[src/rtl/traffic_light_if.sv]
// Lamp bundle for a two-direction traffic light.
// The controller drives all six lamps; observers only read them.
interface traffic_light_if;
  logic red1;
  logic yellow1;
  logic green1;
  logic red2;
  logic yellow2;
  logic green2;

  modport master (
    output red1,
    output yellow1,
    output green1,
    output red2,
    output yellow2,
    output green2
  );

  modport slave (
    input red1,
    input yellow1,
    input green1,
    input red2,
    input yellow2,
    input green2
  );
endinterface

[src/rtl/traffic_light.sv]
// Two-direction traffic light: six-phase Moore FSM timed by a 32-bit phase counter.
// Lamps are registered from the next state, so they change on the same edge as the state.
module traffic_light #(
  parameter int unsigned GREEN_CYCLES   = 32'd160000000,
  parameter int unsigned YELLOW_CYCLES  = 32'd48000000,
  parameter int unsigned RED_RED_CYCLES = 32'd16000000
) (
  input logic             clk,
  input logic             rst,
  traffic_light_if.master lamps
);

  typedef enum logic [2:0] {
    StDir2Green  = 3'd0,
    StDir2Yellow = 3'd1,
    StClear2     = 3'd2,
    StDir1Green  = 3'd3,
    StDir1Yellow = 3'd4,
    StClear1     = 3'd5
  } state_e;

  // Lamp vector order: {red1, yellow1, green1, red2, yellow2, green2}
  localparam logic [5:0] LampDir2Green  = 6'b100_001;
  localparam logic [5:0] LampDir2Yellow = 6'b100_010;
  localparam logic [5:0] LampAllRed     = 6'b100_100;
  localparam logic [5:0] LampDir1Green  = 6'b001_100;
  localparam logic [5:0] LampDir1Yellow = 6'b010_100;

  localparam logic [31:0] GreenLen  = 32'(GREEN_CYCLES);
  localparam logic [31:0] YellowLen = 32'(YELLOW_CYCLES);
  localparam logic [31:0] ClearLen  = 32'(RED_RED_CYCLES);

  // Initializers match the reset values so the block runs correctly without a reset pulse.
  state_e      state_q = StDir2Green;
  state_e      state_d;
  logic [31:0] cnt_q   = '0;
  logic [31:0] cnt_d;
  logic [5:0]  lamp_q  = LampDir2Green;
  logic [5:0]  lamp_d;
  logic [31:0] phase_len;
  logic        phase_last;

  always_comb begin
    phase_len = 32'd1;
    case (state_q)
      StDir2Green,  StDir1Green:  phase_len = GreenLen;
      StDir2Yellow, StDir1Yellow: phase_len = YellowLen;
      StClear2,     StClear1:     phase_len = ClearLen;
      default:                    phase_len = 32'd1;
    endcase
  end

  // Lengths are at least 1, so the subtraction cannot wrap.
  assign phase_last = (cnt_q >= (phase_len - 32'd1));

  always_comb begin
    state_d = state_q;
    cnt_d   = cnt_q + 32'd1;
    case (state_q)
      StDir2Green:  if (phase_last) state_d = StDir2Yellow;
      StDir2Yellow: if (phase_last) state_d = StClear2;
      StClear2:     if (phase_last) state_d = StDir1Green;
      StDir1Green:  if (phase_last) state_d = StDir1Yellow;
      StDir1Yellow: if (phase_last) state_d = StClear1;
      StClear1:     if (phase_last) state_d = StDir2Green;
      default:      state_d = StDir2Green;
    endcase
    if (phase_last || (state_d != state_q)) begin
      cnt_d = '0;
    end
  end

  always_comb begin
    lamp_d = LampDir2Green;
    case (state_d)
      StDir2Green:  lamp_d = LampDir2Green;
      StDir2Yellow: lamp_d = LampDir2Yellow;
      StClear2:     lamp_d = LampAllRed;
      StDir1Green:  lamp_d = LampDir1Green;
      StDir1Yellow: lamp_d = LampDir1Yellow;
      StClear1:     lamp_d = LampAllRed;
      default:      lamp_d = LampDir2Green;
    endcase
  end

  always_ff @(posedge clk or posedge rst) begin
    if (rst) begin
      state_q <= StDir2Green;
      cnt_q   <= '0;
      lamp_q  <= LampDir2Green;
    end else begin
      state_q <= state_d;
      cnt_q   <= cnt_d;
      lamp_q  <= lamp_d;
    end
  end

  assign lamps.red1    = lamp_q[5];
  assign lamps.yellow1 = lamp_q[4];
  assign lamps.green1  = lamp_q[3];
  assign lamps.red2    = lamp_q[2];
  assign lamps.yellow2 = lamp_q[1];
  assign lamps.green2  = lamp_q[0];

endmodule

[src/flat_wrapper.sv]
// flat-port wrapper written by rule: the top's interface ports become plain ports
module traffic_light_flat 
#(
  parameter int unsigned GREEN_CYCLES   = 32'd160000000,
  parameter int unsigned YELLOW_CYCLES  = 32'd48000000,
  parameter int unsigned RED_RED_CYCLES = 32'd16000000
)
  (clk, rst, lamps_red1, lamps_yellow1, lamps_green1, lamps_red2, lamps_yellow2, lamps_green2);
  traffic_light_if lamps_i ();
  input logic clk;
  input logic rst;
  output wire logic [$bits(lamps_i.red1)-1:0] lamps_red1;
  output wire logic [$bits(lamps_i.yellow1)-1:0] lamps_yellow1;
  output wire logic [$bits(lamps_i.green1)-1:0] lamps_green1;
  output wire logic [$bits(lamps_i.red2)-1:0] lamps_red2;
  output wire logic [$bits(lamps_i.yellow2)-1:0] lamps_yellow2;
  output wire logic [$bits(lamps_i.green2)-1:0] lamps_green2;
  assign lamps_red1 = lamps_i.red1;
  assign lamps_yellow1 = lamps_i.yellow1;
  assign lamps_green1 = lamps_i.green1;
  assign lamps_red2 = lamps_i.red2;
  assign lamps_yellow2 = lamps_i.yellow2;
  assign lamps_green2 = lamps_i.green2;
  traffic_light #(.GREEN_CYCLES(GREEN_CYCLES), .YELLOW_CYCLES(YELLOW_CYCLES), .RED_RED_CYCLES(RED_RED_CYCLES)) u_core (.clk(clk), .rst(rst), .lamps(lamps_i));
endmodule
[config.mk]
export PLATFORM = ihp-sg13g2
export DESIGN_NAME = traffic_light_flat
export DESIGN_NICKNAME = d
export VERILOG_FILES = /design/src/rtl/traffic_light_if.sv /design/src/rtl/traffic_light.sv /design/src/flat_wrapper.sv
export SDC_FILE = /design/constraint.sdc
export NUM_CORES = 1
export LEC_CHECK = 0
export ABC_CLOCK_PERIOD_IN_PS = 1900
export BUFFER_PORTS_ARGS = -buffer_cell sg13g2_buf_2
export CAP_MARGIN = 25
export CORE_UTILIZATION = 60
export CTS_CLUSTER_DIAMETER = 80
export DETAILED_ROUTE_END_ITERATION = 7
export PLACE_DENSITY = 0.77
export SYNTH_ARGS = -nofsm -noshare
export SYNTH_HDL_FRONTEND = slang
export SYNTH_SLANG_ARGS = --single-unit
[constraint.sdc]
create_clock -name clk -period 1.9 [get_ports clk]
set_input_delay 0.19 -clock clk [delete_from_list [all_inputs] [get_ports clk]]
set_output_delay 0.19 -clock clk [all_outputs]
set_load 0.05 [all_outputs]
==> results.py, run 1 <==
metrics = {
    "status": {
        "status": "complete, no violations",
    },
    "finish": {
        "n_antenna_cell": 0,
        "layout-drive-gt1-share": 0.121,
        "area_delta_synth_final_pct": 6.26,
        "layout.nets": 314,
    },
    "timing": {
        "finalSetupTns_ns": 0,
        "fin_worst_skew_ns": 0.00785,
        "fin_crit_ns": 1.76,
        "relSlewSlack": 0.902,
        "finalMaxSlewViolations": 0,
        "worst_pin_slew_ns": 0.246,
        "fanout_violations": 0,
        "hold_violations": 0,
        "rsz0062_at_grt": "no",
        "setup_viol": 0,
        "period_share": 0.929,
        "max_freq_ghz": 0.567,
    },
    "worst_setup_path": {
        "cp_data_arrival_time_ns": 1.87,
        "r2r_setup_slack_ns": 0.14,
        "end_kind": "flip-flop",
        "reg2reg_from": "u_core.cnt_q[0]",
        "cp_max_fo": 8,
        "startpoint_type": "flip-flop",
        "r2r-end": "u_core.cnt_q[2]",
        "cp.required_ns": 2.01,
        "r2r.worst_path.cells": 9,
        "critPathKind": "flip-flop to flip-flop",
    },
    "grt": {
        "grt_max_degree": 9,
        "grt_use_total": 0.0739,
        "grt_pass1_vias": 2029,
        "grt_first_pass_wirelength_um": 11800,
        "antenna_found_initial": 0,
        "grt.overflow.total": 0,
    },
    "pwr": {
        "total_power_w": 0.00141,
        "p_per_area_nw_per_um2": 309,
        "peakVddDrop_mv": 2.66,
        "p_leak_nw": 152,
    },
    "detailed_routing": {
        "via_count": 1961,
        "dr_wl_metal4_um": 412,
        "wirelength_um": 7000,
        "metal2_length_um": 3580,
        "drt_iter0_markers": 190,
        "drc": 0,
        "first_pass_iters": 4,
        "metal3_length_um": 2980,
        "wire_per_inst_um": 22.3,
        "avgViaCountPerCell": 6.27,
        "ant_nets": 0,
    },
    "synthesis": {
        "synth_cells": 278,
        "netlist_area_um2": 4290,
        "synth_common_cells": "37 x dfrbpq_1, 34 x nor2_1, 23 x o21ai_1",
        "synth_top_cell_area_share": 0.423,
        "ys_warn_count": 1,
        "synth_top_cell_by_area": "dfrbpq_1",
        "ys_types": 36,
        "synth.top_cells.by_area": "dfrbpq_1 42%, xnor2_1 6.1%, nor2_1 5.8%",
        "avgSynthCellArea_um2": 15.4,
        "mappedNetlistNets": 280,
        "synthMostInstantiatedCell": "dfrbpq_1",
        "ys_seq_elements": 37,
        "synth_ff_type": "dfrbpq_1",
        "ys_seq_area_frac": 0.423,
    },
    "floorplan": {
        "nWellTaps": 0,
        "core_um2": 6670,
        "die_h_um": 120,
        "die_w_um": 120,
        "dieArea_um2": 14300,
        "rows": 21,
        "initial_core_util": 0.643,
        "ios": 8,
    },
    "placement": {
        "hpwlAfterDp_um": 5370,
        "io_buffers": 7,
        "finalWeightedCongestion": 0.478,
    },
    "clock_network": {
        "hold_buffers": 0,
        "clk_path_buf_depth": 2,
        "clk_pin_slew_ns": 0.04,
        "cts_root_buffer": "buf_4",
        "clock_latency_ns": 0.23,
        "cts_sinks": 37,
        "h-tree-depth": 3,
        "cts_made_buffers": 9,
        "cts_tree": "built",
    },
    "hold_path": {
        "hold_path_class": "primary input to async pin",
    },
    "job": {
        "cap_violations": 0,
    },
}
sequential cells by signal, indices dropped and copies added (netlist names):
name	count
u_core.lamp_q	6
u_core.state_q	3
u_core.cnt_q	28
layout make-up:
type,count,area (µm²)
Inverter,14,78.0
Sequential cell,37,1810
Timing Repair Buffer,37,321
Clock buffer,9,131
Clock inverter,3,16.3
Fill cell,335,2110
Multi-Input combinational cell,213,2200
kinds of logic after synthesis:
group                     after synthesis  share of synthesized area
AOI/OAI and AO/OA                      53                      0.132
muxes                                   2                    0.00846
and+or+nand+nor                       131                      0.280
DFF                                    37                      0.423
buffers and inverters                  28                     0.0648
xor gates and xnor gates               27                     0.0914
cells in the final DEF, fill, tap and decap left out, drive strengths merged:
master and instances:
a21o 4, a21oi 12, a221oi 10, a22oi 4, and2 12, and3 2
and4 2, buf 46, dfrbpq 37, inv 17, mux2 2, nand2 18
nand2b 6, nand3 12, nand3b 1, nand4 4, nor2 44, nor2b 7
nor3 8, nor4 2, o21ai 23, or2 3, or3 6, or4 4
xnor2 18, xor2 9
report_power, final:
part,switching (W),internal [W]
Clock,0.000176,0.000178
Combinational,0.0000102,0.00000245
Sequential,0,0.00104
Total,0.000186,0.00122
layer usage:
layer / vias to the layer above / share of wire / track usage
Metal5: - / 0.0027 / 0
Metal4: 2 / 0.059 / 0.00166
Metal3: 64 / 0.43 / 0.113
Metal2: 848 / 0.51 / 0.191
Metal1: 1047 / - / -
worst max-delay path, cell delays in order, from the launching register on:
cell and delay (ns):
dfrbpq_1 0.23, and4_1 0.24, and4_2 0.25, a221oi_1 0.09
nand3b_1 0.18, a21o_1 0.18, a21oi_2 0.19, buf_8 0.13
buf_1 0.11, nor2_1 0.05
how the worst max path moves through the flow:
stage	startpoint	end	slack, ns	cells past startpoint
finish	u_core.cnt_q[0]	u_core.cnt_q[2]	0.14	9
global route	u_core.cnt_q[0]	u_core.cnt_q[1]	0.008	9
CTS	u_core.cnt_q[0]	u_core.cnt_q[2]	0.13	9
detailed placement	u_core.cnt_q[0]	u_core.cnt_q[1]	0.14	9
global placement	u_core.state_q[1]	u_core.cnt_q[3]	0.18	10
floorplan	u_core.cnt_q[0]	u_core.cnt_q[22]	0.46	10
through the flow:
stage / std cells / setup slack (ns) / utilization / hold slack (ns) / instance area [µm²]
finish: 313 / 0.135 / 0.683 / 0.249 / 4560
global route: 313 / 0.00810 / 0.683 / 0.258 / 4560
CTS: 310 / 0.132 / 0.680 / 0.254 / 4530
detailed placement: 298 / 0.139 / 0.658 / 0.306 / 4390
global placement: 298 / 0.177 / 0.658 / 0.304 / 4390
floorplan: 278 / 0.462 / - / 0.285 / 4290
repair_timing:
item / CTS / global route
setup endpoints to repair: 0 / 10
setup buffers: 0 / 3
resized for setup: 0 / 1
(Power assumes the default switching activity.)
==> run 2: changes to the inputs <==
--- a/config.mk
+++ b/config.mk
@@ -11,7 +11,8 @@
 export CORE_UTILIZATION = 60
 export CTS_CLUSTER_DIAMETER = 80
 export DETAILED_ROUTE_END_ITERATION = 7
-export PLACE_DENSITY = 0.77
+export PLACE_DENSITY = 0.8
+export SLEW_MARGIN = 5
 export SYNTH_ARGS = -nofsm -noshare
 export SYNTH_HDL_FRONTEND = slang
 export SYNTH_SLANG_ARGS = --single-unit
==> run 2 against run 1 <==
Core utilization shrank 0.054 points; worst setup slack gained 0.064 ns; first-iteration DRC count shrank 34%; sequential power is essentially flat; critical path type unchanged; largest cell class unchanged; highest routed layer is now Metal4.
==> results.py, run 2 (same netlist as run 1, synthesis figures left out) <==
metrics = {
    "timing": {
        "fin_ws_ns": 0.200,
        "rsz0062_at_grt": "no",
        "fin_crit_ns": 1.70,
        "finalMaxSlewViolations": 0,
        "relSlewSlack": 0.881,
        "setup_viol": 0,
        "period_share": 0.895,
        "finalSetupTns_ns": 0,
        "max_freq_ghz": 0.588,
        "fin_worst_skew_ns": 0.00424,
        "hold_violations": 0,
        "fanout_violations": 0,
        "worst_pin_slew_ns": 0.297,
    },
    "floorplan": {
        "ios": 8,
        "die_w_um": 120,
        "die_h_um": 120,
        "core_um2": 6670,
        "rows": 21,
        "nWellTaps": 0,
        "dieArea_um2": 14300,
        "initial_core_util": 0.643,
    },
    "detailed_routing": {
        "ant_nets": 0,
        "first_pass_iters": 4,
        "drt_iter0_markers": 126,
        "dr_wl_metal4_um": 354,
        "metal2_length_um": 3440,
        "via_count": 2042,
        "wire_per_inst_um": 21.8,
        "wirelength_um": 6900,
        "avgViaCountPerCell": 6.46,
        "drc": 0,
        "metal3_length_um": 3110,
    },
    "finish": {
        "largest_reg_flops": 28,
        "layout.nets": 317,
        "multi_input_area_um2": 2200,
        "top_register": "u_core.cnt_q",
        "seq_area_um2": 1810,
        "layout_commonest_cell": "dfrbpq_1",
        "layout-drive-gt1-share": 0.127,
        "instances_no_fill": 316,
        "reg.largest.list": "u_core.cnt_q x28, u_core.lamp_q x6, u_core.state_q x3",
        "fillers": 323,
        "n_antenna_cell": 0,
        "area_delta_synth_final_pct": 6.18,
        "final_cell_mix": "37 x dfrbpq_1, 34 x nor2_1, 25 x buf_1, 23 x o21ai_1",
    },
    "worst_setup_path": {
        "critPathKind": "flip-flop to flip-flop",
        "cp_data_arrival_time_ns": 1.80,
        "cp_max_fo": 8,
        "startpoint_type": "flip-flop",
        "cp.required_ns": 2.00,
        "end_kind": "flip-flop",
    },
    "grt": {
        "grt_first_pass_wirelength_um": 12200,
        "grt.overflow.total": 0,
        "grt_max_degree": 9,
        "grt_pass1_vias": 2119,
        "antenna_found_initial": 0,
        "grt_use_total": 0.0750,
    },
    "placement": {
        "io_buffers": 7,
        "hpwlAfterDp_um": 5340,
        "place_ws_ns": 0.121,
        "finalWeightedCongestion": 0.501,
        "post-place-cells": 300,
    },
    "pwr": {
        "netSwitchingFraction": 0.130,
        "total_power_w": 0.00141,
        "p_per_area_nw_per_um2": 309,
        "pwr-share-clk": 0.249,
        "peakVddDrop_mv": 1.89,
        "p_sw_w": 0.000183,
        "p_leak_nw": 154,
        "pwr-share-comb": 0.009,
        "cell_internal_pwr_w": 0.00122,
        "pwr-share-seq": 0.741,
    },
    "clock_network": {
        "clk_pin_slew_ns": 0.04,
        "cts_sinks": 37,
        "cts_tree": "built",
        "clock_latency_ns": 0.22,
        "clk_path_buf_depth": 2,
        "cts_made_buffers": 9,
        "cts_root_buffer": "buf_4",
        "h-tree-depth": 3,
        "hold_buffers": 0,
    },
    "status": {
        "status": "complete, no violations",
    },
    "hold_path": {
        "hold_path_class": "primary input to async pin",
    },
    "job": {
        "cap_violations": 0,
    },
}
==> run 2: cell types whose count changed in the layout (fill, tap and decap cells not counted) <==
cell	before	now
buf_2	11	15
buf_8	2	0
buf_1	24	25
==> run 2: routing by layer <==
metal,share of wire,up-vias,GRT usage
Metal2,0.50,914,0.187
Metal1,-,1059,-
Metal5,0,-,0
Metal4,0.051,0,0
Metal3,0.45,69,0.121
==> run 2: metrics by stage <==
step | hold slack (ns) | utilization | instance area (µm²)
floorplan | 0.285 | - | 4290
global placement | 0.307 | 0.655 | 4370
detailed placement | 0.314 | 0.655 | 4370
CTS | 0.245 | 0.677 | 4520
global route | 0.241 | 0.683 | 4550
finish | 0.240 | 0.683 | 4550
==> run 2: power groups by stage <==
stage	logic (W)	clock network (W)	registers (W)
2_1_floorplan	0.00000727	0	0.00106
5_1_grt	0.0000145	0.000397	0.00104
6_report	0.0000128	0.000351	0.00104
3_5_place_dp	0.0000132	0	0.00105
3_3_place_gp	0.0000129	0	0.00105
4_1_cts	0.0000132	0.000362	0.00104
==> run 2: layout make-up <==
type,count,area share
Multi-Input combinational cell,213,0.483
Sequential cell,37,0.398
Timing Repair Buffer,40,0.0697
Clock buffer,9,0.0287
Inverter,14,0.0171
Clock inverter,3,0.00359
==> run 2: worst max-delay path: stages, from the launching register on <==
cell,delay (ns)
dfrbpq_1,0.23
buf_2,0.16
xnor2_1,0.17
o21ai_1,0.12
o21ai_1,0.08
a221oi_1,0.22
and2_1,0.19
a21oi_2,0.08
buf_2,0.13
buf_2,0.13
nor2_1,0.07
==> run 2: repair_timing <==
action / 4_1_cts / 5_1_grt
setup buffers: 0 / 4
resized for setup: 0 / 2
endpoints found under the setup margin: 0 / 25
==> run 2: final timing paths <==
| kind | startpoint | endpoint | slack, ns | cells after the start |
|---|---|---|---|---|
| max in group asynchronous | rst | u_core.state_q[0] | 1.12 | 4 |
| worst max-delay path | u_core.state_q[2] | u_core.cnt_q[7] | 0.20 | 10 |
| min in group clk | u_core.cnt_q[0] | u_core.cnt_q[0] | 0.32 | 1 |
| worst max register to register | u_core.state_q[2] | u_core.cnt_q[7] | 0.20 | 10 |
| worst min-delay path | rst | u_core.cnt_q[0] | 0.24 | 2 |
| worst min register to register | u_core.cnt_q[0] | u_core.cnt_q[0] | 0.32 | 1 |
